File: src/rtl/msk_mixcolumns_serial_pkg.sv
// Shared definitions for the column-serial masked MixColumns stage:
// FSM encoding, geometry constants and the share-layout byte offset.
package msk_mixcolumns_serial_pkg;

  localparam logic [1:0] ST_IDLE = 2'd0;
  localparam logic [1:0] ST_BUSY = 2'd1;
  localparam logic [1:0] ST_DONE = 2'd2;

  localparam int BYTE_W = 8;
  localparam int NCOL   = 4;
  localparam int NROW   = 4;

  // Byte b = 4*c + r of an nsh-share state starts at this bit offset.
  function automatic int byte_off(input int b, input int nsh);
    return BYTE_W * nsh * b;
  endfunction

endpackage

File: src/rtl/MSKprodMC.sv
// Sharewise GF(2^8) multiply-by-2 and multiply-by-3 of one masked byte.
// Each share is processed on its own; shares never mix.
module MSKprodMC #(
  parameter int d = 2
) (
  input  logic [8*d-1:0] a,
  output logic [8*d-1:0] x2,
  output logic [8*d-1:0] x3
);

  for (genvar j = 0; j < d; j++) begin : g_share
    logic [7:0] sh;
    logic [7:0] xt;

    for (genvar i = 0; i < 8; i++) begin : g_gather
      assign sh[i] = a[i*d + j];
    end

    // xtime with the AES reduction polynomial; linear, so valid per share.
    assign xt = {sh[6:0], 1'b0} ^ (sh[7] ? 8'h1b : 8'h00);

    for (genvar i = 0; i < 8; i++) begin : g_scatter
      assign x2[i*d + j] = xt[i];
      assign x3[i*d + j] = xt[i] ^ sh[i];
    end
  end

endmodule

File: src/rtl/msk_mixcolumn_col.sv
// Combinational MixColumns of one masked column (four bytes, d shares each),
// built from four sharewise x2/x3 units and sharewise XORs.
(* keep_hierarchy = "yes" *)
module msk_mixcolumn_col
  import msk_mixcolumns_serial_pkg::*;
#(
  parameter int d = 2
) (
  input  logic [NROW*BYTE_W*d-1:0] col_in,
  output logic [NROW*BYTE_W*d-1:0] col_out
);

  logic [NROW-1:0][BYTE_W*d-1:0] a;
  logic [NROW-1:0][BYTE_W*d-1:0] x2;
  logic [NROW-1:0][BYTE_W*d-1:0] x3;

  for (genvar r = 0; r < NROW; r++) begin : g_row
    assign a[r] = col_in[byte_off(r, d) +: BYTE_W*d];

    MSKprodMC #(.d(d)) u_prod (
      .a  (a[r]),
      .x2 (x2[r]),
      .x3 (x3[r])
    );

    // out_r = 2*a_r ^ 3*a_(r+1) ^ a_(r+2) ^ a_(r+3), identical layout in every share
    assign col_out[byte_off(r, d) +: BYTE_W*d] =
      x2[r] ^ x3[(r+1)%NROW] ^ a[(r+2)%NROW] ^ a[(r+3)%NROW];
  end

endmodule

File: src/rtl/msk_mixcolumns_serial.sv
// Masked AES MixColumns stage: loads a d-share state, rewrites one column per
// cycle in place, then presents the register until the consumer takes it.
//
// Handshake: a transfer happens on a rising edge where valid && ready are both
// high. in_ready depends only on state/reset and out_valid only on state, never
// on in_valid. Once out_valid is high it stays high with sh_state_out stable
// until out_ready is seen.
module msk_mixcolumns_serial
  import msk_mixcolumns_serial_pkg::*;
#(
  parameter int d = 2
) (
  input  logic               clk,
  input  logic               rst_n,
  input  logic               in_valid,
  output logic               in_ready,
  input  logic               in_last,
  input  logic [128*d-1:0]   sh_state_in,
  output logic               out_valid,
  input  logic               out_ready,
  output logic [128*d-1:0]   sh_state_out,
  output logic [1:0]         fsm_state
);

  localparam int COL_W = NROW * BYTE_W * d;

  logic [1:0]         state;
  logic [1:0]         col;
  logic [128*d-1:0]   sh_state;
  logic [COL_W-1:0]   col_in;
  logic [COL_W-1:0]   col_out;

  assign col_in = sh_state[byte_off(NROW*int'(col), d) +: COL_W];

  msk_mixcolumn_col #(.d(d)) u_col (
    .col_in  (col_in),
    .col_out (col_out)
  );

  always_ff @(posedge clk or negedge rst_n) begin
    if (!rst_n) begin
      state    <= ST_IDLE;
      col      <= 2'd0;
      sh_state <= '0;
    end else begin
      case (state)
        ST_IDLE: begin
          if (in_valid && in_ready) begin
            sh_state <= sh_state_in;
            col      <= 2'd0;
            // The last round skips MixColumns entirely.
            state    <= in_last ? ST_DONE : ST_BUSY;
          end
        end
        ST_BUSY: begin
          sh_state[byte_off(NROW*int'(col), d) +: COL_W] <= col_out;
          col <= col + 2'd1;
          if (col == 2'(NCOL-1)) state <= ST_DONE;
        end
        ST_DONE: begin
          if (out_ready) state <= ST_IDLE;
        end
        default: state <= ST_IDLE;
      endcase
    end
  end

  assign in_ready     = (state == ST_IDLE) && rst_n;
  assign out_valid    = (state == ST_DONE);
  assign sh_state_out = sh_state;
  assign fsm_state    = state;

endmodule

File: config.mk
export PLATFORM = asap7
export DESIGN_NAME = msk_mixcolumns_serial
export DESIGN_NICKNAME = d
export VERILOG_FILES = /design/src/rtl/msk_mixcolumns_serial_pkg.sv /design/src/rtl/MSKprodMC.sv /design/src/rtl/msk_mixcolumn_col.sv /design/src/rtl/msk_mixcolumns_serial.sv
export SDC_FILE = /design/constraint.sdc
export NUM_CORES = 1
export LEC_CHECK = 0
export ABC_AREA = 0
export BUFFER_PORTS_ARGS = -buffer_cell BUFx2_ASAP7_75t_R
export CAP_MARGIN = 20
export CORE_ASPECT_RATIO = 0.9
export CORE_MARGIN = 1
export CORE_UTILIZATION = 40
export CORNER = BC
export CTS_CLUSTER_SIZE = 14
export DETAILED_ROUTE_END_ITERATION = 8
export HOLD_SLACK_MARGIN = 12.0
export PLACE_DENSITY = 0.66
export SLEW_MARGIN = 10
export SYNTH_ARGS = -nofsm -noshare
export SYNTH_HDL_FRONTEND = slang
export SYNTH_SLANG_ARGS = --single-unit
File: constraint.sdc
# times in ps, capacitances in fF
create_clock -name clk -period 870 [get_ports clk]
set_clock_uncertainty 20 [all_clocks]
set_input_delay 87 -clock clk [delete_from_list [all_inputs] [get_ports clk]]
set_output_delay 87 -clock clk [all_outputs]
set_load 1 [all_outputs]
**Yosys cells after proc, flatten, opt, wreduce, memory -nomap -nowiden**

Index checks and enable logic that the tools add are counted.

- Register bits: 260
- Bits of input ports: 261
- Logic and storage cells: 122
- Output and inout bits: 260

- Add/sub/neg operators: 2
- Bitwise operators: 84
- Shift operators: 3
- Eq/ne operators: 6
- Reduce and logical (&&, ||, !) cells: 6
- Mux-type cells: 18

Operators with widths:

| cell | number |
|---|---|
| $pmux 256 s2 | 1 |
| $bwmux 256 | 1 |
| $mux 256 | 1 |
| $shift 64x33->256 const A | 1 |
| $shiftx 256x9->64 | 1 |
| $shiftx 64x33->256 | 1 |
| $xor 16x16->16 | 12 |
| $xor 1x1->1 | 64 |
| $xor 8x5->8 | 8 |
| $mux 5 | 8 |
| $neg 8->33 | 1 |
| $mux 2 | 5 |
| $pmux 2 s3 | 1 |
| $eq 2x2->1 const B | 2 |
| $ne 2x2->1 const B | 2 |
| $pmux 2 s2 | 1 |
| $reduce_and 3->1 | 1 |
| $add 2x1->2 const B | 1 |
| $eq 2x1->1 const B | 1 |
| $logic_and 1x1->1 | 2 |
| $logic_not 2->1 | 1 |
| $ne 2x1->1 const B | 1 |
| $reduce_and 2->1 | 1 |
| $reduce_bool 2->1 | 1 |

**Logic depth before layout (Yosys ltp)**

Gate-level depths: netlist of the first run.

- Word-level depth: 10
- Mapped depth: 12
- Mapped depth without buffers: 8

**Hierarchy**

From an unflattened synthesis of the first run, not the netlist that was laid out.

- Cell total of the unflattened synthesis: 2065
- Area, all modules: 283.668 um2

By module, submodules not included:

| module | seq. area each (um2) | times used | area each (um2) | cells an instance |
|---|---|---|---|---|
| msk_mixcolumns_serial | 98.561 | 1 | 233.280 | 1737 |
| msk_mixcolumn_col | 0.000 | 1 | 33.592 | 192 |
| MSKprodMC | 0.000 | 4 | 4.199 | 34 |

**Least setup slack after synthesis of the first run**

Ideal clock, no wire load.

- Kind: reg2reg
- Start: reg col[0]
- End: reg sh_state[153] (netlist: sh_state_out[153])
- Required time: 844.1 ps
- Period minus slack after synthesis: 329.4 ps
- Arrival: 303.5 ps
- Path buffers: 3
- Library setup time: 5.9 ps
- Setup slack: 540.6 ps
- Stages on the path, launching flop included: 12
- Cells stage by stage: DFFASRHQNx1 -> BUFx3 -> BUFx2 -> BUFx2 -> NAND2x1 -> OA211x2 -> AO21x1 -> XNOR2x2 -> XOR2x2 -> XNOR2x2 -> AO21x1 -> OA211x2

- Elaborated cells on any way between the ends: 98
- Classes of those cells: 1 x add/sub; 3 x shift; 10 x mux; 84 x bitwise

RTL lines:

| element | line | source |
|---|---|---|
| start: declaration | msk_mixcolumns_serial.sv:28 | `logic [1:0] col;` |
| start signal: assignment | msk_mixcolumns_serial.sv:57 | `col <= col + 2'd1;` |
| $shiftx 256x9->64 | msk_mixcolumns_serial.sv:33 | `assign col_in = sh_state[byte_off(NROW*int'(col), d) +: COL_W];` |
| named net col_in[31] | msk_mixcolumns_serial.sv:30 | `logic [COL_W-1:0] col_in;` |
| $mux 5 | MSKprodMC.sv:20 | `assign xt = {sh[6:0], 1'b0} ^ (sh[7] ? 8'h1b : 8'h00);` |
| $xor 8x5->8 | MSKprodMC.sv:20 |  |
| $xor 16x16->16 (3 in series) | msk_mixcolumn_col.sv:28 | `x2[r] ^ x3[(r+1)%NROW] ^ a[(r+2)%NROW] ^ a[(r+3)%NROW];` |
| named net col_out[25] | msk_mixcolumns_serial.sv:31 | `logic [COL_W-1:0] col_out;` |
| $shiftx 64x33->256 | msk_mixcolumns_serial.sv:56 | `sh_state[byte_off(NROW*int'(col), d) +: COL_W] <= col_out;` |
| $bwmux 256 | msk_mixcolumns_serial.sv:56 |  |
| $pmux 256 s2 | msk_mixcolumns_serial.sv:46 | `case (state)` |
| end signal: assignment | msk_mixcolumns_serial.sv:49 | `sh_state <= sh_state_in;` |
| end signal: indexed assignment | msk_mixcolumns_serial.sv:56 |  |
| end: declaration | msk_mixcolumns_serial.sv:29 | `logic [128*d-1:0] sh_state;` |

The timed path passes the listed nets, and every way through them passes these cells.
A chain may end at the register's enable or synchronous reset.

**Worst setup path in the final report of the first run**

- Start: reg col[0]
- End: reg sh_state[5] (netlist: sh_state_out[5])

- Elaborated cells on any way between the ends: 98
- Classes of those cells: 1 x add/sub; 3 x shift; 10 x mux; 84 x bitwise

RTL lines:

| element | line |
|---|---|
| $shiftx 256x9->64 | msk_mixcolumns_serial.sv:33 |
| named net col_in[37] | msk_mixcolumns_serial.sv:30 |
| $xor 16x16->16 (2 in series) | msk_mixcolumn_col.sv:28 |
| named net col_out[5] | msk_mixcolumns_serial.sv:31 |
| $shiftx 64x33->256 | msk_mixcolumns_serial.sv:56 |
| $bwmux 256 | msk_mixcolumns_serial.sv:56 |
| $pmux 256 s2 | msk_mixcolumns_serial.sv:46 |

The timed path passes the listed nets, and every way through them passes these cells.

==> results.py, run 1 <==
metrics = {
    "status": {
        "outcome": "finished clean",
    },
    "cts": {
        "clockBufferDepth": 3,
        "cts_setup_buffers": 0,
        "numCtsBuffers": 22,
        "clk_pin_slew_worst_paths_ps": 13,
        "clkLatencyLatePin_ps": 74,
        "cts_tree": "done",
        "root_buffer": "BUFx8",
        "cts_sinks": 260,
        "cts-htree-levels": 1,
    },
    "setup_path": {
        "r2r-end": "sh_state_out[5]",
        "required_ps": 914,
        "worstPathArrival_ps": 545,
        "crit_type": "flop to flop",
        "cp_top_family": "buffers and inverters",
        "crit_chain": "BUFx6f -> BUFx6f -> BUFx16f -> BUFx16f -> NOR2x1 -> AO21x1 -> AO21x1 -> XNOR2x2 -> XNOR2x2 -> XNOR2x2 -> AO21x1 -> OA211x2",
        "cp-end-kind": "flop",
        "worstReg2RegStart": "col[0]",
        "slowest_delay_ps": 45,
        "crit_path_top_delay_cell": "DFFASRHQNx1",
        "reg2reg_depth": 12,
        "cp_max_fo": 95,
        "cp.depth": 12,
        "path_buf_inv": 4,
        "rrSetupSlack_ps": 369,
        "setup.worst_path.end": "sh_state_out[5]",
        "worstSetupStartpointType": "flop",
        "crit_start": "col[0]",
    },
    "timing": {
        "fmax_mhz": 2000,
        "tns_ps": 0,
        "rsz0062_at_grt": "no",
        "worst_pin_slew_ps": 302,
        "min_period_over_period_pct": 57.6,
        "finalSetupViolCount": 0,
        "post-route-min-period_ps": 501,
        "max_slew_margin_pct": 5.73,
        "slew_viol_final": 0,
        "hold_viol": 0,
        "whs_ps": 13.5,
        "final.setup.worst_slack_ps": 369,
    },
    "synthesis": {
        "syn_avg_cell_area_um2": 0.137,
        "ys_async_sr_fraction_pct": 100,
        "synthesis.area_um2": 268,
        "synthTopCellsByCount": "AO21x1, DFFASRHQNx1, INVx1, OA211x2, XNOR2x2",
        "synth_top_area_share_pct": 36.7,
        "seq_area_frac_synth_pct": 36.7,
        "synth_largest_area_cell": "DFFASRHQNx1",
        "syn_inst": 1955,
        "yosysMostFrequentCell": "AO21x1",
        "synth_ff_type": "DFFASRHQNx1",
        "ys_types": 27,
        "ys_top_cells_by_area": "DFFASRHQNx1, AO21x1, OA211x2",
        "ys_warn_count": 2,
        "ys_seq_elements": 260,
    },
    "floorplan": {
        "rows": 90,
        "dieArea_um2": 779,
        "die-width_um": 29.3,
        "start_util_pct": 40.5,
        "die_h_um": 26.6,
        "ioPinCount": 521,
        "design.core.area_um2": 663,
    },
    "finish": {
        "diodes": 0,
        "syn_to_final_growth_pct": 21.2,
        "fin_nets": 2936,
        "final_util_pct": 49.1,
        "fillers": 3445,
        "layout-drive-gt1-share_pct": 48.3,
    },
    "route": {
        "route.detailed.drc": 0,
        "maxUsedRoutingLayer": "M5",
        "route.vias.total": 23300,
        "vias_per_cell": 8.04,
        "drt_iter0_drc": 623,
        "wl_m2_um": 3310,
        "wl_um": 9540,
        "antenna_left": 0,
        "routedWlPerCell_um": 3.29,
        "wl_m4_um": 1340,
        "wl_m3_um": 4520,
        "drtPass1Iterations": 5,
    },
    "global_routing": {
        "grt.overflow.total": 0,
        "track_usage_pct": 14.1,
        "grt_pass1_vias": 20800,
        "grt_max_degree": 138,
        "grt_pass1_wl_um": 13300,
    },
    "hold_path": {
        "hold_class": "input port to async pin",
    },
    "placement": {
        "place_hpwl_um": 6960,
        "place_congestion": 0.598,
        "dp_slack_ps": 399,
        "portBuffers": 520,
    },
    "job": {
        "cap_viol_max_count": 0,
    },
}
[layer usage]
metal,track usage [%],up-vias
M7,0,-
M6,0,0
M5,2.92,0
M4,4.80,395
M3,28.6,2311
M2,32.7,12800
M1,-,7770
[worst register-to-register path: stages (launching register included)]
cell and delay (ps):
DFFASRHQNx1 45, BUFx6f 33, BUFx6f 37, BUFx16f 16, BUFx16f 93, NOR2x1 61
AO21x1 17, AO21x1 30, XNOR2x2 40, XNOR2x2 23, XNOR2x2 31, AO21x1 22
OA211x2 26
[through the flow]
stage          cells  area, um^2
5_1_grt         2901         325
3_3_place_gp    2814         312
4_1_cts         2894         324
6_report        2901         325
3_5_place_dp    2814         312
2_1_floorplan   2214         280
[kinds of logic (layout without fill, tap and decap cells)]
group	Yosys count	in the layout	synth area share (%)
and+or+nand+nor	341	341	11.2
DFF	260	260	36.7
xor gates and xnor gates	216	216	13.0
buffers and inverters	425	886	9.48
other	1	260	0.0163
AOI/OAI and AO/OA	712	712	29.6
[cells in the final DEF (no fill, tap or decap), types with 13 or more instances in the layout]
master         n
BUFx2        577
AO21x1       386
DFFASRHQNx1  260
TIEHIx1      260
INVx1        259
OA211x2      257
XNOR2x2      185
OR2x2        128
NOR2x1        66
OR3x1         65
NAND2x1       64
OA221x2       64
BUFx16f       25
XNOR2x1       18
XOR2x2        13
[registers in the layout, summed over array words and instances (netlist names)]
register and flops:
col 2, fsm_state 2, sh_state_out 256
[layout make-up]
| cell class | count | area [um^2] | area share [%] |
|---|---|---|---|
| Multi-Input combinational cell | 1269 | 145 | 44.5 |
| Clock inverter | 1 | 0.102 | 0.0314 |
| Inverter | 262 | 11.5 | 3.54 |
| Timing Repair Buffer | 600 | 45.6 | 14.0 |
| Clock buffer | 23 | 6.94 | 2.13 |
| Tie cell | 260 | 11.4 | 3.50 |
| Sequential cell | 260 | 98.6 | 30.3 |
| Tap cell | 226 | 6.59 | 2.03 |
[worst min path at each step]
stage / startpoint / cells after the start / slack [ps] / end
floorplan: fsm_state[1] / 2 / 37 / fsm_state[0]
global placement: sh_state_out[85] / 2 / 41 / sh_state_out[85]
detailed placement: sh_state_out[77] / 2 / 41 / sh_state_out[77]
CTS: sh_state_in[253] / 2 / 12 / sh_state_out[253]
global route: sh_state_in[192] / 2 / 12 / sh_state_out[192]
finish: rst_n / 2 / 14 / sh_state_out[155]
[what timing repair did]
| action | in CTS | in global routing |
|---|---|---|
| hold endpoints to repair | 85 | 2 |
| resized for setup | 0 | 0 |
| hold buffers | 56 | 2 |
Power of run 1 is left out: the tool's default activity adds up to more than one toggle a clock period on the data nets, which glitch-free logic cannot reach.
==> run 2: changes to the inputs <==
Settings changed: PLACE_DENSITY 0.66 to 0.68.
Clock period 870 ps to 440 ps, I/O delays scaled along.
==> results.py, run 2 (synthesis gave the netlist of run 1 again) <==
metrics = {
    "route": {
        "drt_iter0_drc": 695,
        "vias_per_cell": 7.34,
        "antenna_left": 0,
        "drtPass1Iterations": 4,
        "wl_um": 11100,
        "routedWlPerCell_um": 2.86,
        "route.vias.total": 28500,
        "route.detailed.drc": 0,
    },
    "floorplan": {
        "die-width_um": 29.3,
        "dieArea_um2": 779,
        "design.core.area_um2": 663,
        "ioPinCount": 521,
        "rows": 90,
        "start_util_pct": 40.5,
        "die_h_um": 26.6,
    },
    "cts": {
        "cts_tree": "done",
        "cts_hold_buffers": 574,
        "root_buffer": "BUFx8",
        "post_cts_resized": 0,
        "cts_sinks": 260,
        "clk_pin_slew_worst_paths_ps": 12,
        "clockBufferDepth": 3,
        "numCtsBuffers": 22,
        "clkLatencyLatePin_ps": 71,
        "cts_setup_buffers": 0,
        "cts-htree-levels": 1,
    },
    "hold_path": {
        "hold_class": "input port to flop",
        "whs_endpoint": "sh_state_out[92]",
        "holdPathStages": 5,
        "min-delay-start": "sh_state_in[92]",
    },
    "timing": {
        "max_slew_margin_pct": 23.2,
        "finalSetupViolCount": 0,
        "slew_viol_final": 0,
        "post-route-min-period_ps": 402,
        "fmax_mhz": 2490,
        "hold_viol": 0,
        "worst_pin_slew_ps": 246,
        "rsz0062_at_grt": "no",
        "tns_ps": 0,
        "min_period_over_period_pct": 91.4,
    },
    "setup_path": {
        "worstReg2RegStart": "col[1]",
        "r2r-end": "sh_state_out[14]",
        "worstPathArrival_ps": 444,
        "crit_start": "col[1]",
        "reg2reg_depth": 10,
        "required_ps": 482,
        "worstSetupStartpointType": "flop",
        "cp_max_fo": 43,
        "crit_type": "flop to flop",
        "rrSetupSlack_ps": 38,
        "cp-end-kind": "flop",
    },
    "status": {
        "outcome": "finished clean",
    },
    "finish": {
        "syn_to_final_growth_pct": 48.1,
        "diodes": 0,
        "final_cell_mix": "BUFx2, AO21x1, DFFASRHQNx1, TIEHIx1, INVx1",
        "final_common_cell": "BUFx2",
        "fin_nets": 3924,
        "fillers": 3029,
        "largest_reg_flops": 256,
        "layout-drive-gt1-share_pct": 62.2,
    },
    "placement": {
        "portBuffers": 520,
        "place_congestion": 0.602,
        "place_hpwl_um": 7190,
    },
    "global_routing": {
        "grt_max_degree": 108,
        "track_usage_pct": 15.2,
        "grt.overflow.total": 0,
        "grt_pass1_wl_um": 14500,
        "grt_pass1_vias": 23900,
    },
    "job": {
        "cap_viol_max_count": 0,
    },
}
-- run 2: how the worst max path moves through the flow --
stage	endpoint	slack, ps	cells after the start
after global routing	sh_state_out[230]	27	10
final	sh_state_out[14]	38	10
after CTS	sh_state_out[38]	56	10
after floorplan	sh_state_out[153]	111	11
after detailed placement	sh_state_out[1]	71	6
after global placement	sh_state_out[2]	75	6
-- run 2: metrics by stage --
stage | area (um^2) | util, % | hold slack (ps) | std cells | setup WS, ps
2_1_floorplan | 280 | - | 7.10 | 2214 | 111
3_3_place_gp | 315 | 47.6 | 32.6 | 2834 | 74.6
3_5_place_dp | 315 | 47.6 | 32.3 | 2834 | 71.1
4_1_cts | 364 | 55.0 | -28.3 | 3432 | 55.9
5_1_grt | 398 | 60.0 | 11.7 | 3889 | 27.1
6_report | 398 | 60.0 | 14.6 | 3889 | 37.7
-- run 2: area by class of cell --
cell class                      count  area, um^2  share of cell area, %
Clock buffer                       23        6.94                   1.75
Clock inverter                      1       0.102                 0.0257
Inverter                          262        11.5                   2.90
Multi-Input combinational cell   1269         145                   36.4
Sequential cell                   260        98.6                   24.8
Tap cell                          226        6.59                   1.66
Tie cell                          260        11.4                   2.86
Timing Repair Buffer             1588         118                   29.6
-- run 2: metal layers --
metal	global-route usage [%]	routed length [um]
M5	4.08	572
M2	33.5	3320
M7	0	0
M4	5.76	1760
M3	31.1	5470
M6	0	4
-- run 2: critical path, stage by stage, from the launching register on --
cell	delay, ps
DFFASRHQNx1	48
INVx2	32
BUFx6f	28
OA211x2	50
AO21x1	33
XNOR2x1	39
XNOR2x2	35
XNOR2x1	21
AO21x1	19
OA211x2	26
BUFx2	15
Power of run 2 is left out for the same reason.
==> run 3: changes to the inputs <==
Settings changed: MAX_ROUTING_LAYER set to M5.
==> results.py, run 3 (synthesis gave the netlist of run 1 again) <==
metrics = {
    "setup_path": {
        "crit_start": "col[0]",
        "worstSetupStartpointType": "flop",
        "required_ps": 484,
        "cp_max_fo": 63,
        "crit_type": "flop to flop",
        "reg2reg_depth": 11,
        "worstReg2RegStart": "col[0]",
        "setup.worst_path.end": "sh_state_out[37]",
        "rrSetupSlack_ps": 47,
        "cp-end-kind": "flop",
        "r2r-end": "sh_state_out[37]",
        "worstPathArrival_ps": 436,
    },
    "finish": {
        "fillers": 3123,
        "syn_to_final_growth_pct": 47.6,
        "multiInputGateArea_um2": 145,
        "regArea_um2": 98.6,
        "diodes": 0,
        "layout-drive-gt1-share_pct": 62.1,
        "largest_reg_flops": 256,
        "final_common_cell": "BUFx2",
        "fin_nets": 3913,
        "final_cell_mix": "BUFx2, AO21x1, DFFASRHQNx1, TIEHIx1, INVx1",
    },
    "global_routing": {
        "grt_max_degree": 86,
        "track_usage_pct": 20.0,
        "grt.overflow.total": 0,
        "grt_pass1_wl_um": 14600,
        "grt_pass1_vias": 23600,
    },
    "status": {
        "outcome": "finished clean",
    },
    "floorplan": {
        "dieArea_um2": 779,
        "rows": 90,
        "die-width_um": 29.3,
        "ioPinCount": 521,
        "design.core.area_um2": 663,
        "start_util_pct": 40.5,
        "die_h_um": 26.6,
    },
    "timing": {
        "max_slew_margin_pct": 23.7,
        "rsz0062_at_grt": "no",
        "post-route-min-period_ps": 393,
        "finalSetupViolCount": 0,
        "worst_pin_slew_ps": 244,
        "fmax_mhz": 2550,
        "hold_viol": 0,
        "tns_ps": 0,
        "slew_viol_final": 0,
        "min_period_over_period_pct": 89.3,
    },
    "placement": {
        "place_congestion": 0.670,
        "place_hpwl_um": 7210,
        "portBuffers": 520,
    },
    "cts": {
        "cts_setup_buffers": 0,
        "clk_pin_slew_worst_paths_ps": 11,
        "cts-htree-levels": 1,
        "post_cts_resized": 0,
        "cts_sinks": 260,
        "numCtsBuffers": 22,
        "cts_tree": "done",
        "cts_hold_buffers": 574,
        "root_buffer": "BUFx8",
        "clkLatencyLatePin_ps": 73,
        "clockBufferDepth": 3,
    },
    "route": {
        "drtPass1Iterations": 4,
        "vias_per_cell": 7.38,
        "routedWlPerCell_um": 2.89,
        "antenna_left": 0,
        "route.vias.total": 28600,
        "route.detailed.drc": 0,
        "drt_iter0_drc": 667,
        "wl_um": 11200,
    },
    "hold_path": {
        "hold_class": "input port to flop",
    },
    "job": {
        "cap_viol_max_count": 0,
    },
}
[run 3: how the worst min path moves through the flow]
stage          depth (start not counted)              from           endpoint
6_report                               5  sh_state_in[223]  sh_state_out[223]
5_1_grt                                5  sh_state_in[234]  sh_state_out[234]
4_1_cts                                2   sh_state_in[19]   sh_state_out[19]
3_5_place_dp                           1             rst_n  sh_state_out[240]
3_3_place_gp                           1             rst_n  sh_state_out[176]
2_1_floorplan                          0             rst_n             col[0]
[run 3: area by class of cell]
cell class	instances	share of cell area, %
timing repair buffer	1577	29.4
inverter	262	2.91
clock inverter	1	0.0258
multi-input combinational	1269	36.5
tie	260	2.87
tap	226	1.66
sequential	260	24.9
clock buffer	23	1.75
[run 3: stage by stage]
| step | instances | setup slack, ps | utilization, % | hold WS (ps) | area [um^2] |
|---|---|---|---|---|---|
| finish | 3878 | 47.1 | 59.8 | 12.6 | 396 |
| global route | 3878 | 49.0 | 59.8 | 11.5 | 396 |
| CTS | 3428 | 70.6 | 54.8 | -27.2 | 363 |
| detailed placement | 2830 | 90.8 | 47.5 | 31.5 | 315 |
| global placement | 2830 | 93.4 | 47.5 | 31.5 | 315 |
| floorplan | 2214 | 111 | - | 7.10 | 280 |
[run 3: metal layers]
metal  up-vias  global-route usage [%]  wire length [um]
M7           -                       -                 0
M6           0                       -                 0
M5           0                    3.18               539
M4         506                    5.37              1740
M3        3111                    31.5              5500
M2       15300                    34.8              3440
M1        9725                       -                 -
[run 3: worst max-delay path, cell delays in order (launching register included)]
cell	delay, ps
DFFASRHQNx1	49
BUFx6f	21
BUFx6f	29
NAND2x1	22
OA211x2	22
AO21x1	26
XNOR2x2	34
XNOR2x2	24
XNOR2x2	32
AO21x1	20
OA211x2	26
BUFx2	14
Power of run 3 is left out for the same reason.
